### src/rtl/pmod_jstk2_multi.sv
// pmod_jstk2_multi
// SPI master for up to NUM_DEV Digilent PmodJSTK2 joysticks on a shared
// sck/mosi/miso bus, with one active-low chip select per device.
// Every transaction is 5 bytes. Bytes received: X lo, X hi, Y lo, Y hi, buttons.
// Bytes sent: 0x84,R,G,B,0x00 when an LED update is pending for the target,
// otherwise five 0x00 bytes.
// Reads start from start_read (manual) or from the auto-poll timer
// (round-robin over devices). The FSM state is held in `state` so checkers
// can bind to it.
//
// Ports
//   clk, reset        : clock, asynchronous active-high reset
//   start_read        : one-cycle read request for dev_sel (ignored while busy)
//   dev_sel           : target device for start_read / led_we
//   led_we, led_rgb   : store {R,G,B} for dev_sel and mark its LED update pending
//   sck, cs_n, mosi   : SPI mode 0 master outputs
//   miso              : shared slave data
//   x_position, y_position, fs_buttons : per-device results, device d in slice d
//   btn_jstk, btn_trigger              : fs_buttons bits 0 / 1 per device
//   data_valid, valid_dev              : result-update strobe and its device index
//   read_in_progress                   : high whenever the FSM is not IDLE
//
// Handshake: data_valid is a one-cycle strobe with no back-pressure. It is
// high for exactly the cycle in which the valid_dev outputs first show new
// data. The consumer samples the outputs in that cycle or later.
module pmod_jstk2_multi #(
    parameter int NUM_DEV      = 2,
    parameter int SCK_HALF     = 50,
    parameter int CS_SETUP_CYC = 1500,
    parameter int BYTE_GAP_CYC = 1000,
    parameter int CS_HOLD_CYC  = 2500,
    parameter int POLL_CYCLES  = 1000000,
    localparam int DW = (NUM_DEV > 1) ? $clog2(NUM_DEV) : 1
) (
    input  logic                   clk,
    input  logic                   reset,
    input  logic                   start_read,
    input  logic [DW-1:0]          dev_sel,
    input  logic                   led_we,
    input  logic [23:0]            led_rgb,
    output logic                   sck,
    output logic [NUM_DEV-1:0]     cs_n,
    output logic                   mosi,
    input  logic                   miso,
    output logic [16*NUM_DEV-1:0]  x_position,
    output logic [16*NUM_DEV-1:0]  y_position,
    output logic [8*NUM_DEV-1:0]   fs_buttons,
    output logic [NUM_DEV-1:0]     btn_jstk,
    output logic [NUM_DEV-1:0]     btn_trigger,
    output logic                   data_valid,
    output logic [DW-1:0]          valid_dev,
    output logic                   read_in_progress
);

    typedef enum logic [2:0] {IDLE, CS_SETUP, SHIFT, BYTE_GAP, CS_HOLD} state_t;

    localparam logic [31:0] SETUP_LAST = 32'(CS_SETUP_CYC - 1);
    localparam logic [31:0] HALF_LAST  = 32'(SCK_HALF - 1);
    localparam logic [31:0] BIT_LAST   = 32'(2 * SCK_HALF - 1);
    localparam logic [31:0] GAP_LAST   = 32'(BYTE_GAP_CYC - 1);
    // CS_HOLD has one extra leading cycle in which cs_n is still low.
    // cs_n rises at the end of that cycle.
    localparam logic [31:0] HOLD_LAST  = 32'(CS_HOLD_CYC);
    localparam logic [31:0] POLL_LAST  = 32'((POLL_CYCLES > 0) ? POLL_CYCLES - 1 : 0);
    localparam logic [DW-1:0] DEV_LAST = DW'(NUM_DEV - 1);

    state_t                 state;
    logic [31:0]            cnt;
    logic [2:0]             bit_idx;
    logic [2:0]             byte_idx;
    logic [DW-1:0]          tgt;
    logic [7:0]             tx_sh;
    logic [39:0]            rx_sh;
    logic                   use_led;
    logic [23:0]            tx_rgb;
    logic [NUM_DEV-1:0]     led_pend;
    logic [24*NUM_DEV-1:0]  led_store;
    logic [31:0]            poll_cnt;
    logic [DW-1:0]          rr;
    logic                   poll_pend;
    logic [DW-1:0]          poll_dev;

    logic                   manual_ok;
    logic                   led_ok;
    logic                   take_manual;
    logic                   take_poll;
    logic                   accept;
    logic [DW-1:0]          sel;
    logic                   poll_expire;
    logic [7:0]             cur_byte;

    always_comb begin
        manual_ok   = start_read && (int'(dev_sel) < NUM_DEV);
        led_ok      = led_we && (int'(dev_sel) < NUM_DEV);
        // A manual request beats a pending poll. The poll stays pending.
        take_manual = (state == IDLE) && manual_ok;
        take_poll   = (state == IDLE) && !manual_ok && poll_pend;
        accept      = take_manual || take_poll;
        sel         = take_manual ? dev_sel : poll_dev;
        poll_expire = (POLL_CYCLES > 0) && (poll_cnt == POLL_LAST);
        case (byte_idx)
            3'd0:    cur_byte = use_led ? 8'h84 : 8'h00;
            3'd1:    cur_byte = use_led ? tx_rgb[23:16] : 8'h00;
            3'd2:    cur_byte = use_led ? tx_rgb[15:8]  : 8'h00;
            3'd3:    cur_byte = use_led ? tx_rgb[7:0]   : 8'h00;
            default: cur_byte = 8'h00;
        endcase
    end

    for (genvar d = 0; d < NUM_DEV; d++) begin : g_btn
        assign btn_jstk[d]    = fs_buttons[8*d];
        assign btn_trigger[d] = fs_buttons[8*d+1];
    end

    always_ff @(posedge clk or posedge reset) begin
        if (reset) begin
            state            <= IDLE;
            cnt              <= '0;
            bit_idx          <= '0;
            byte_idx         <= '0;
            tgt              <= '0;
            tx_sh            <= '0;
            rx_sh            <= '0;
            use_led          <= 1'b0;
            tx_rgb           <= '0;
            led_pend         <= '0;
            led_store        <= '0;
            poll_cnt         <= '0;
            rr               <= '0;
            poll_pend        <= 1'b0;
            poll_dev         <= '0;
            sck              <= 1'b0;
            mosi             <= 1'b0;
            cs_n             <= '1;
            x_position       <= '0;
            y_position       <= '0;
            fs_buttons       <= '0;
            data_valid       <= 1'b0;
            valid_dev        <= '0;
            read_in_progress <= 1'b0;
        end else begin
            data_valid <= 1'b0;

            case (state)
                IDLE: begin
                    if (accept) begin
                        tgt              <= sel;
                        cs_n             <= ~(NUM_DEV'(1) << sel);
                        use_led          <= led_pend[sel];
                        tx_rgb           <= led_store[24*sel +: 24];
                        byte_idx         <= '0;
                        bit_idx          <= '0;
                        cnt              <= '0;
                        rx_sh            <= '0;
                        read_in_progress <= 1'b1;
                        state            <= CS_SETUP;
                    end
                end
                CS_SETUP, BYTE_GAP: begin
                    if (cnt == ((state == CS_SETUP) ? SETUP_LAST : GAP_LAST)) begin
                        // Load the next byte; the first bit goes out while sck is low.
                        cnt   <= '0;
                        tx_sh <= cur_byte;
                        mosi  <= cur_byte[7];
                        state <= SHIFT;
                    end else begin
                        cnt <= cnt + 32'd1;
                    end
                end
                SHIFT: begin
                    if (cnt == HALF_LAST) begin
                        // Rising sck edge: miso was driven on the previous fall.
                        sck   <= 1'b1;
                        rx_sh <= {rx_sh[38:0], miso};
                        cnt   <= cnt + 32'd1;
                    end else if (cnt == BIT_LAST) begin
                        sck <= 1'b0;
                        cnt <= '0;
                        if (bit_idx == 3'd7) begin
                            bit_idx <= '0;
                            mosi    <= 1'b0;
                            if (byte_idx == 3'd4) begin
                                state <= CS_HOLD;
                            end else begin
                                byte_idx <= byte_idx + 3'd1;
                                state    <= BYTE_GAP;
                            end
                        end else begin
                            bit_idx <= bit_idx + 3'd1;
                            mosi    <= tx_sh[6];
                            tx_sh   <= {tx_sh[6:0], 1'b0};
                        end
                    end else begin
                        cnt <= cnt + 32'd1;
                    end
                end
                CS_HOLD: begin
                    if (cnt == 32'd0) begin
                        // Deselect and publish all three results together.
                        // Receive order: X lo, X hi, Y lo, Y hi, buttons.
                        cs_n                      <= '1;
                        data_valid                <= 1'b1;
                        valid_dev                 <= tgt;
                        x_position[16*tgt +: 16]  <= {rx_sh[31:24], rx_sh[39:32]};
                        y_position[16*tgt +: 16]  <= {rx_sh[15:8], rx_sh[23:16]};
                        fs_buttons[8*tgt +: 8]    <= rx_sh[7:0];
                        if (use_led) begin
                            led_pend[tgt] <= 1'b0;
                        end
                    end
                    if (cnt == HOLD_LAST) begin
                        cnt              <= '0;
                        read_in_progress <= 1'b0;
                        state            <= IDLE;
                    end else begin
                        cnt <= cnt + 32'd1;
                    end
                end
                default: state <= IDLE;
            endcase

            // Placed after the FSM so that a same-cycle LED write wins over the clear.
            if (led_ok) begin
                led_pend[dev_sel]            <= 1'b1;
                led_store[24*dev_sel +: 24]  <= led_rgb;
            end

            if (POLL_CYCLES > 0) begin
                poll_cnt <= poll_expire ? 32'd0 : poll_cnt + 32'd1;
            end
            if (take_poll) begin
                poll_pend <= 1'b0;
            end
            // Only one poll can be pending. An expiry that finds one already
            // pending is dropped and does not advance the round-robin pointer.
            if (poll_expire && (!poll_pend || take_poll)) begin
                poll_pend <= 1'b1;
                poll_dev  <= rr;
                rr        <= (rr == DEV_LAST) ? '0 : rr + 1'b1;
            end
        end
    end

endmodule

### config.mk
export PLATFORM = asap7
export DESIGN_NAME = pmod_jstk2_multi
export DESIGN_NICKNAME = d
export VERILOG_FILES = /design/src/rtl/pmod_jstk2_multi.sv
export SDC_FILE = /design/constraint.sdc
export NUM_CORES = 1
export LEC_CHECK = 0
export ABC_AREA = 1
export BUFFER_PORTS_ARGS = -buffer_cell BUFx4_ASAP7_75t_R
export CORE_ASPECT_RATIO = 0.75
export CORE_UTILIZATION = 60
export CORNER = BC
export DETAILED_ROUTE_END_ITERATION = 10
export PLACE_DENSITY = 0.88
export SLEW_MARGIN = 20
export SYNTH_ARGS = -nofsm -noshare
export SYNTH_HDL_FRONTEND = slang
export SYNTH_SLANG_ARGS = --single-unit
### constraint.sdc
# times in ps, capacitances in fF
create_clock -name clk -period 1110 [get_ports clk]
set_input_delay 166.5 -clock clk [delete_from_list [all_inputs] [get_ports clk]]
set_output_delay 166.5 -clock clk [all_outputs]
set_load 1 [all_outputs]
==> impl_summary.md, run 1 <==
Setup path
In this run the critical register-to-register path is launched from state[0]. The element type at the critical path start is a primary input. The critical register-to-register path endpoint is rx_sh[38]. The path depth of the worst reg2reg path is 7. The most critical setup path has its startpoint at start_read. The arrival time of data at the critical path endpoint is about 580 ps. The flop-to-flop setup slack is 603 ps. The category of the worst setup path capture point is a register.

The required time of the critical path is 1153 ps. The worst-path maximum fanout is 63. The type of the setup path with the least slack is in2reg.

Timing
The count of final max-slew check failures is 0. Setup repair after global routing left no endpoint under its margin. The number of endpoints with negative hold slack in the final report is 0.

The period utilization is 48.7%. The setup TNS is 0 ps. Derived from the worst setup path, the maximum achievable clock frequency is 1850 MHz.

At the pin with the least slew margin, the transition time is between 200 and 300 ps. The total setup violations reported at the end of the flow is 0. The worst hold margin is between 30 and 40 ps. The post-layout worst setup margin is between 500 and 600 ps. The final setup skew is 9.72 ps. The worst relative slew slack is 21.3%.

The time the worst path needs with I/O delays and setup is 541 ps.

Pwr
The proportion of total power due to net switching is 28.1%. The fraction of power consumed by combinational cells is 7.8%. The power density of the placed cells is roughly 2300 nW/um2. The cell-internal power is 424 uW. The worst IR drop on VDD is 1470 uV.

The clock network accounts for 47.3% of the total power. The sequential share of power is between 40% and 50%. The leakage power is 130 nW.

The analysis attributes to net switching a power of 166 uW.

Finish
Compared with the post-synthesis result, the final layout area differs by 12.5%. At the end of the flow, the number of nets in the layout was 1889. 0 antenna diodes ended up in the layout. The post-route netlist has 19.6% of its cells at a drive strength greater than 1. The library cells used most frequently in the layout, excluding fill and tap cells, are DFFASRHQNx1_ASAP7_75t_R, TIEHIx1_ASAP7_75t_R, NAND2x1_ASAP7_75t_R, INVx1_ASAP7_75t_R, NOR2x1_ASAP7_75t_R. The finished layout holds just under 2k standard cells, fillers aside.

The core occupancy in the finished layout is 68.9%.

Clock tree
The longest clock path from root to sink contains 3 buffers. The clock root buffer is BUFx8_ASAP7_75t_R. The clock sink count is 286. The clock reaches the later pin of the worst-skew pair after ~66 ps. The clock tree from TritonCTS is built. Counting the buffers created by CTS gives 15. The depth of the CTS H-tree is 1. After clock tree synthesis, the clock-pin slew on the worst setup and hold paths is 15 ps. The cts-stage hold buffer count is 0. The total setup buffers inserted after CTS is 0. The post-cts gate resize count is 0.

Synthesis
The mean post-synth cell area is 0.149 um2. After Yosys synthesis, and, or, nand and nor cells account for 24.3% of the synthesized area. The total of warnings raised by yosys is 1. The post-synthesis compound-gate area fraction is 16.9%. The mapped netlist covers 226 um2.

The sequential element share of the synthesized area is 48.1%. The post-synthesis adder-cell area fraction is 0%. By area, the combinational part of the netlist is dominated by simple AND/OR/NAND/NOR gates. The total of flip-flops plus latches after synthesis is 286. The cell count after synthesis is 1509. The area share of xor/xnor cells in the synthesized design is ~3.8%. The number of library cell types mapped by synthesis is 35.

Placement
The worst slack after detailed placement is 532 ps. During placement, the flow inserted port buffers numbering 120. The cell total after placement is 1963.

The detailed placer's ending HPWL is 2820 um. The routability-driven placement congestion ratio is 0.570.

Flow run
The max-cap violation count is 0.

Hold path
The min-delay analysis places its worst path in the category reg2reg. The capture endpoint of the worst hold path is poll_cnt[0]. Along the worst hold path, the cell count comes to 0. The startpoint identified for the worst hold timing path is poll_cnt[0].

Floorplan
Once the floorplan was initialized, standard cells occupied 61.3% of the core. After floorplanning, the core was divided into 61 placement rows. The die covers roughly 460 um2.

In this run the standard cell core region covers 368 um2. The I/O pin count is around 120. The vertical die dimension is ~19 um.

From left edge to right edge, the die measures roughly 24 um.

Routing
Dividing the detail-routed wire length by the instance count gives 1.97 um. The via total after detailed routing is 14.1k. For this run, design rule violations remaining after detail routing come to 0. The starting DRC count in detailed routing is about 430. After detailed routing, the number of vias per cell comes to 7.08. In this run the remaining antenna-violating nets after routing total 0. The final layout contains routed wiring with a total length of 3930 um. The count of TritonRoute iterations in the first routing pass is 4.

Global route
For this run the aggregate overflow at the end of global routing stands at 0. The total routing usage reported by global routing is 10.5%. The largest net degree at the start of global routing is 125. The number of global-route vias before repair was 12.6k. The first global-routing pass estimated 6400 um of wire.

Outcome
The flow ran to the end, and the final reports show no timing, DRC or antenna violations.
-- cell type report --
type | count | area, um2
Timing Repair Buffer | 129 | 13.4
Clock buffer | 22 | 5.79
Inverter | 189 | 8.33
Sequential cell | 286 | 108
Clock inverter | 3 | 0.248
Tap cell | 122 | 3.56
Fill cell | 1652 | 114
Tie cell | 286 | 12.5
Multi-Input combinational cell | 952 | 102
-- logic make-up (layout without fill, tap and decap cells) --
group	count (synthesis)	in the layout
AND/OR/NAND/NOR	566	566
XOR/XNOR	53	53
other	1	286
AO/OA/AOI/OAI	333	333
flip-flops	286	286
buffers and inverters	270	343
-- through the flow --
stage	total power [mW]	area [um2]
after global routing	0.604	254
final	0.589	254
after global placement	0.316	247
after floorplan	0.312	238
after detailed placement	0.316	247
after CTS	0.590	253
-- how the worst max path moves through the flow --
| stage | to | slack, ps | cells after the start |
|---|---|---|---|
| 3_3_place_gp | rx_sh[39] | 537 | 7 |
| 5_1_grt | rx_sh[38] | 558 | 7 |
| 2_1_floorplan | cs_n[0] | 204 | 1 |
| 4_1_cts | rx_sh[38] | 591 | 7 |
| 3_5_place_dp | rx_sh[24] | 532 | 7 |
| 6_report | rx_sh[38] | 569 | 7 |
-- power groups by stage --
| stage | logic [mW] | clock network, mW | registers, mW |
|---|---|---|---|
| global placement | 0.0444 | 0 | 0.271 |
| CTS | 0.0451 | 0.280 | 0.265 |
| finish | 0.0461 | 0.279 | 0.265 |
| floorplan | 0.0377 | 0 | 0.274 |
| global route | 0.0489 | 0.290 | 0.265 |
| detailed placement | 0.0449 | 0 | 0.271 |
-- worst max-delay path: stages --
cell and delay, ps:
BUFx4_ASAP7_75t_R 16, OA21x2_ASAP7_75t_R 65, INVx1_ASAP7_75t_R 105, NAND2x2_ASAP7_75t_R 93
BUFx6f_ASAP7_75t_R 57, NAND2x2_ASAP7_75t_R 13, OAI21x1_ASAP7_75t_R 10
-- per-layer routing --
metal / up-vias / wire length, um / GRT usage (%)
M4: 90 / 461 / 2.25
M5: 0 / 86 / 1.59
M7: - / 0 / 0
M3: 939 / 1910 / 20.5
M2: 7875 / 1470 / 27.6
M6: 0 / 0 / 0
M1: 5182 / - / -
-- sequential cells by signal (all words and copies together), names as in the netlist, 2 cells and up --
register and flops:
x_position 32, led_store 48, fs_buttons 16, tx_rgb 24, poll_cnt 32, bit_idx 3, y_position 32, cnt 32
byte_idx 3, cs_n 2, led_pend 2, tx_sh 7, rx_sh 40, state 3
-- cells in the mapped netlist (all sizes together) --
library cell	instances	area share, %
AO21	65	2.5
AOI211	1	0.078
XOR2	45	3.2
OAI22	51	3.3
DFFASRHQN	286	48
OA211	1	0.052
AND3	34	1.3
XNOR2	8	0.57
NAND3	13	1.1
OR2	3	0.12
INV	189	3.7
OR4	12	0.54
OA21	43	1.9
BUF	81	3.2
AOI21	18	0.93
AND4	18	0.82
OR5	1	0.052
AOI221	2	0.18
AND2	48	1.9
OAI21	147	7.6
AOI22	1	0.065
NOR2	192	7.6
NOR3	4	0.28
AO22	4	0.23
TIEHI	1	0.019
NAND2	241	11
Note: power is estimated with default switching activity, not from simulation.
==> run 2: changes to the inputs <==
==> constraint.sdc (replaced) <==
# times in ps, capacitances in fF
create_clock -name clk -period 540 [get_ports clk]
set_input_delay 81 -clock clk [delete_from_list [all_inputs] [get_ports clk]]
set_output_delay 81 -clock clk [all_outputs]
set_load 1 [all_outputs]
==> run 2 against run 1 <==
  * Combinational power grew 110%
  * Largest power group is now sequential cells
  * Final cell count grew 0.35%
  * Count of clock-buffer cells in the layout shrank 3
  * Critical path depth grew 4
  * Register-to-register slack lost 390 ps
  * Via count grew 0.94%
  * Critical endpoint is now cnt[29]
  * Global-route usage grew 0.18 points
==> impl_summary.md, run 2 (synthesized netlist as in run 1, its figures left out) <==
Timing
Subtracting the final worst setup slack from the clock period gives between 300 and 400 ps. The worst hold margin came to 32.1 ps (was 36.5 ps). The worst relative slew slack is 19.3% (was 21.3%). The final setup skew came to 9.00 ps (was 9.72 ps).

The total setup violations reported at the end of the flow came to 0 (unchanged). The slew of the pin with the lowest slew margin is 258 ps (was 252 ps). The setup TNS is 0 ps (unchanged). Unrepaired setup endpoints after global routing: no (unchanged). The count of final max-slew check failures is 0 (unchanged). The maximum operating frequency is 3030 MHz. The period utilization is around three fifths. The number of endpoints with negative hold slack in the final report came to 0 (unchanged).

Routing
The detail-routed net length per standard cell is 1.99 um (was 1.97 um). The via total after detailed routing is 14.2k (was 14.1k). The detail-routed via count per cell is 7.12 (was 7.08). The count of TritonRoute iterations in the first routing pass is 3 (was 4). The length of routed M4 wiring was 493 um (was 461 um). The starting DRC count in detailed routing was 400 (was 434).

The aggregate routed wire length is 3980 um (was 3930 um). The DRC violations left is 0 (unchanged). The routed length on M3 was 1920 um (was 1910 um). The remaining antenna violation count after routing is 0 (unchanged). The wire length on M2 is 1480 um (was 1470 um).

Finish
Biggest regs: led_store: 48 flops, rx_sh: 40 flops (unchanged). The ratio of cells with drive above 1 in the final layout is 19.9% (was 19.6%). The filler cell count in the final layout is 1689 (was 1652). The sequential cell area in the final layout is 108 um2 (unchanged). Highest-count cells in the layout ignoring fill and taps: DFFASRHQNx1_ASAP7_75t_R, TIEHIx1_ASAP7_75t_R, NAND2x1_ASAP7_75t_R, INVx1_ASAP7_75t_R, NOR2x1_ASAP7_75t_R (unchanged). The number of flip-flops under the largest register name is 48 (unchanged).

The area of combinational cells with multiple inputs is 102 um2 (unchanged). The area growth from synthesis to layout is 12.7% (was 12.5%). The final net count is 1896 (was 1889). The top register by number of flip-flops is led_store (unchanged).

The cell area after layout is 254 um2 (about the same). The number of diodes was 0 (unchanged).

Global route
The wire length of the first global-routing pass is 6500 um (was 6400 um). The M2 track demand over resource is 28.2% (was 27.6%). The number of global-route vias before repair is 12.8k (was 12.6k). The most heavily used metal layer in global routing is M2 (unchanged).

The fraction of M3 tracks used by global routing was 20.9% (was 20.5%). The global-route congestion overflow total came to 0 (unchanged). The total routing usage reported by global routing is 10.7% (was 10.5%). The M4 routing resource usage after global routing is 2.30% (was 2.25%). The largest net degree at the start of global routing is 128 (was 125).

Setup path
The type of the setup path with the least slack is reg2reg (was in2reg). The category of the worst setup path capture point was a register (unchanged). The required time of the critical path is 589 ps (was 1153 ps). The worst-path maximum fanout is 17 (was 63). The element type at the critical path start is a register (was primary input). The arrival time of data at the critical path endpoint is 379 ps (was 584 ps).

Pwr
The power density of the placed cells was 4610 nW/um2 (was 2320 nW/um2). The leakage power came to 131 nW (was 130 nW). The worst IR drop on VDD came to 2660 uV (was 1470 uV). The final total power was 1.17 mW (was 589 uW).

Placement
The cell area after placement is 248 um2 (was 247 um2). The routability-driven placement congestion ratio is 0.571 (was 0.570). The total of buffers placed on input and output ports was 120 (unchanged).

The detailed placer's ending HPWL is 2890 um (was 2820 um).

Clock tree
The clock sink count is 286 (unchanged). The maximum buffer depth of the clock tree was 3 (unchanged). The depth of the CTS H-tree is 1 (unchanged). The clock edge transition at the registers on the reported setup and hold paths is 19 ps (was 15 ps). The post-cts gate resize count is 0 (unchanged). The number of buffers created by CTS was 15 (unchanged). The latest clock arrival within the worst-skew pair is 67 ps (was 66 ps).

The clock tree from TritonCTS was built (unchanged). The cts-stage hold buffer count is 0 (unchanged). The clock root buffer is BUFx8_ASAP7_75t_R (unchanged). The total setup buffers inserted after CTS is 0 (unchanged).

Floorplan
The area of the die is 458 um2 (unchanged). The width of the die is 24.4 um (unchanged). The I/O pin count is 121 (unchanged). The starting density of the core came to 61.3% (unchanged). The vertical die dimension was 18.8 um (unchanged). The area inside the core boundary is 368 um2 (unchanged). The number of placement rows is 61 (unchanged).

Hold path
The worst min-delay path category is in2reg (was reg2reg).

Outcome
Outcome: completed (unchanged).

Flow run
The max-cap violation count is 0 (unchanged).
-- run 2: cell count changes in the layout (fill, tap and decap cells not counted), sizes merged --
cell	previous run	this run
BUF	151	155
INV	192	195
-- run 2: per-stage QoR --
| step | util (%) | cells | setup WS, ps |
|---|---|---|---|
| floorplan | - | 1794 | 85.1 |
| global placement | 67.4 | 1969 | 212 |
| detailed placement | 67.4 | 1969 | 206 |
| CTS | 68.8 | 1994 | 211 |
| finish | 69.0 | 1996 | 210 |
| global route | 69.0 | 1996 | 200 |
-- run 2: area by class of cell --
cell class / instances / area share [%]
Clock buffer: 19 / 1.94
Clock inverter: 6 / 0.201
Inverter: 189 / 3.29
Multi-Input combinational cell: 952 / 39.9
Sequential cell: 286 / 42.7
Tap cell: 122 / 1.40
Tie cell: 286 / 4.92
Timing Repair Buffer: 136 / 5.65
-- run 2: where the power goes --
| part | switching [mW] | leakage (nW) | internal (mW) |
|---|---|---|---|
| clock network | 0.273 | 5.21 | 0.260 |
| registers | 0.0129 | 30.8 | 0.530 |
| logic | 0.0581 | 95.0 | 0.0382 |
| total | 0.344 | 131 | 0.829 |
-- run 2: critical path: stages, from the launching register on --
cell,delay (ps)
DFFASRHQNx1_ASAP7_75t_R,64
NAND2x1_ASAP7_75t_R,26
NOR2x1_ASAP7_75t_R,17
NAND2x1_ASAP7_75t_R,15
INVx1_ASAP7_75t_R,17
NAND2x1_ASAP7_75t_R,13
OAI21x1_ASAP7_75t_R,8
NAND2x1_ASAP7_75t_R,10
NOR2x1_ASAP7_75t_R,58
BUFx3_ASAP7_75t_R,48
INVx1_ASAP7_75t_R,17
AO21x1_ASAP7_75t_R,15
-- run 2: metal layers --
metal | vias to the layer above | part of all wire [%]
M2 | 7926 | 37
M5 | 0 | 2.1
M3 | 999 | 48
M1 | 5197 | -
M4 | 96 | 12
M7 | - | 0
M6 | 0 | 0
-- run 2: path summary, 6_finish.rpt --
| check | cells past startpoint | to | from | slack [ps] |
|---|---|---|---|---|
| min | 2 | led_store[35] | led_rgb[11] | 32 |
| min reg2reg | 0 | poll_cnt[0] | poll_cnt[0] | 36 |
| min in group asynchronous | 3 | x_position[7] | reset | 39 |
| max in group asynchronous | 5 | x_position[16] | reset | 321 |
| max | 11 | cnt[29] | cnt[10] | 210 |
| max reg2reg | 11 | cnt[29] | cnt[10] | 210 |
==> run 3: changes to the inputs <==
==> constraint.sdc (replaced) <==
# times in ps, capacitances in fF
create_clock -name clk -period 333 [get_ports clk]
set_input_delay 49.95 -clock clk [delete_from_list [all_inputs] [get_ports clk]]
set_output_delay 49.95 -clock clk [all_outputs]
set_load 1 [all_outputs]
==> run 3 against run 2 <==
  * Clock skew shrank 1.9 ps
  * Count of clock-buffer cells in the layout grew 2
  * Register-to-register slack lost 160 ps
  * Core utilization grew 0.34 points
  * Flip-flop and latch count is the same
  * Final cell count grew 0.70%
  * Worst setup slack lost 160 ps
  * Power grew 63%
  * Worst hold slack lost 30 ps
  * Maximum frequency grew 15%
  * Sequential share of layout area shrank 0.21 points
  * Highest routed layer unchanged
==> impl_summary.md, run 3 (synthesized netlist as in run 1, its figures left out) <==
Hold path
The worst min-delay path category is in2reg (unchanged).

Finish
The final net count is 1911 (was 1896). The area growth from synthesis to layout is 13.2% (was 12.7%). The top register by number of flip-flops is led_store (unchanged). The number of flip-flops under the largest register name came to 48 (unchanged). The ratio of cells with drive above 1 in the final layout is 20.4% (was 19.9%).

The number of diodes is 0 (unchanged). Highest-count cells in the layout ignoring fill and taps: DFFASRHQNx1_ASAP7_75t_R, TIEHIx1_ASAP7_75t_R, NAND2x1_ASAP7_75t_R, INVx1_ASAP7_75t_R, NOR2x1_ASAP7_75t_R (unchanged). Biggest regs: led_store: 48 flops, rx_sh: 40 flops (unchanged). The filler cell count in the final layout is 1743 (was 1689).

Pwr
The proportion of total power due to net switching was 28.8% (was 29.3%). The cell-internal power came to 1.36 mW (was 829 uW). The power density of the placed cells came to 7470 nW/um2 (was 4610 nW/um2). The clock group share of total power is 45.6% (was 45.5%). The worst IR drop on VDD is 4380 uV (was 2660 uV). The sequential share of power is 46.2% (was 46.3%). The power dissipated by switching net loads is 550 uW (was 344 uW). The leakage power was 133 nW (was 131 nW). The final total power is 1.91 mW (was 1.17 mW). The fraction of power consumed by combinational cells is 8.2% (about the same).

Clock tree
The post-cts gate resize count is 0 (unchanged). The number of buffers created by CTS is 15 (unchanged). The depth of the CTS H-tree is 1 (unchanged). The clock tree from TritonCTS is built (unchanged). The maximum buffer depth of the clock tree is 3 (unchanged). The clock root buffer is BUFx8_ASAP7_75t_R (unchanged). The latest clock arrival within the worst-skew pair is 66 ps (was 67 ps).

The clock edge transition at the registers on the reported setup and hold paths is 18 ps (was 19 ps). The clock sink count is 286 (unchanged).

Floorplan
The area of the die is 458 um2 (unchanged). The starting density of the core is 61.3% (unchanged). The area inside the core boundary is 368 um2 (unchanged). The I/O pin count was 121 (unchanged). The width of the die was 24.4 um (unchanged). The vertical die dimension is 18.8 um (unchanged).

The number of placement rows was 61 (unchanged).

Routing
The detail-routed net length per standard cell is 1.98 um (was 1.99 um). The count of TritonRoute iterations in the first routing pass is 3 (unchanged). The detail-routed via count per cell is 7.05 (was 7.12). The aggregate routed wire length is 3980 um (about the same). The via total after detailed routing is 14.2k (about the same). The remaining antenna violation count after routing came to 0 (unchanged).

The starting DRC count in detailed routing is 356 (was 400). The DRC violations left came to 0 (unchanged).

Timing
The slew of the pin with the lowest slew margin came to 211 ps (was 258 ps). The time the worst path needs with I/O delays and setup is 288 ps (was 330 ps). The total setup violations reported at the end of the flow is 0 (unchanged). The number of endpoints with negative hold slack in the final report came to 0 (unchanged). The maximum operating frequency is 3480 MHz (was 3030 MHz). Unrepaired setup endpoints after global routing: no (unchanged). The final setup skew is 7.08 ps (was 9.00 ps).

The worst relative slew slack was 34.0% (was 19.3%). The count of final max-slew check failures is 0 (unchanged). The worst hold margin is 1.88 ps (was 32.1 ps). The period utilization is 86.4% (was 61.1%). The setup TNS is 0 ps (unchanged).

Global route
The wire length of the first global-routing pass is 6560 um (was 6500 um). The number of global-route vias before repair was 12.9k (was 12.8k). The total routing usage reported by global routing is 10.8% (was 10.7%). The global-route congestion overflow total is 0 (unchanged). The largest net degree at the start of global routing is 106 (was 128).

Setup path
The category of the worst setup path capture point is a register (unchanged). The type of the setup path with the least slack was reg2reg (unchanged). The required time of the critical path is 381 ps (was 589 ps). The arrival time of data at the critical path endpoint is 335 ps (was 379 ps). The element type at the critical path start is a register (unchanged).

The worst-path maximum fanout is 28 (was 17).

Placement
The total of buffers placed on input and output ports is 120 (unchanged). The routability-driven placement congestion ratio was 0.587 (was 0.571). The detailed placer's ending HPWL is 2960 um (was 2890 um).

Outcome
Outcome: completed (unchanged).

Flow run
The max-cap violation count was 0 (unchanged).
[run 3: cell count changes in the layout (fill, tap and decap cells not counted), sizes merged]
cell / change
INV: -3
BUF: +17
[run 3: routing by layer]
metal  share of wire [%]  wire (um)  GRT usage, %  vias to the layer above
M5                   2.5         98          1.79                        0
M6                     0          0             0                        0
M1                     -          -             -                     5225
M4                    13        508          2.69                       95
M3                    48       1910          20.9                     1001
M2                    37       1460          27.9                     7840
M7                     0          0             0                        -
[run 3: worst paths after layout]
kind | end | slack [ps] | cells past startpoint | startpoint
max | y_position[17] | 45 | 8 | cnt[27]
min | led_store[28] | 2 | 2 | led_rgb[4]
max reg2reg | y_position[17] | 45 | 8 | cnt[27]
min reg2reg | poll_cnt[0] | 36 | 0 | poll_cnt[0]
max in group asynchronous | rx_sh[5] | 199 | 3 | reset
min in group asynchronous | valid_dev | 11 | 2 | reset
[run 3: cell type report]
| class | instances | area (um2) | share of cell area (%) |
|---|---|---|---|
| flip-flops and latches | 286 | 108 | 42.4 |
| multi-input cells | 952 | 102 | 39.7 |
| repair buffers | 151 | 15.5 | 6.09 |
| tie cells | 286 | 12.5 | 4.90 |
| inverters | 189 | 8.35 | 3.27 |
| clock buffers | 21 | 5.18 | 2.03 |
| well taps | 122 | 3.56 | 1.39 |
| clock inverters | 3 | 0.335 | 0.131 |
[run 3: stage by stage]
step	utilization (%)	setup slack [ps]	cell area, um2	cells
final	69.4	45.4	255	2010
after global routing	69.4	36.4	255	2010
after CTS	69.3	54.1	255	2006
after detailed placement	67.8	59.6	250	1982
after global placement	67.8	62.8	250	1982
after floorplan	-	31.6	238	1794
[run 3: power groups by stage]
| stage | Sequential [mW] | Clock (mW) | Combinational, mW |
|---|---|---|---|
| global route | 0.883 | 0.910 | 0.165 |
| CTS | 0.883 | 0.876 | 0.153 |
| finish | 0.882 | 0.871 | 0.156 |
| detailed placement | 0.903 | 0 | 0.153 |
| floorplan | 0.904 | 0 | 0.126 |
| global placement | 0.903 | 0 | 0.151 |
[run 3: worst max-delay path, cell delays in order (launching register included)]
cell	delay, ps
DFFASRHQNx1_ASAP7_75t_R	66
NAND2x2_ASAP7_75t_R	18
NOR2x1_ASAP7_75t_R	13
NAND2x1_ASAP7_75t_R	17
NOR2x2_ASAP7_75t_R	29
NAND3x2_ASAP7_75t_R	51
BUFx6f_ASAP7_75t_R	35
NAND2x1_ASAP7_75t_R	13
OAI21x1_ASAP7_75t_R	8
[run 3: timing repair]
action	CTS	global route
setup buffers	0	0
hold buffers	0	4
hold endpoints to repair	0	5
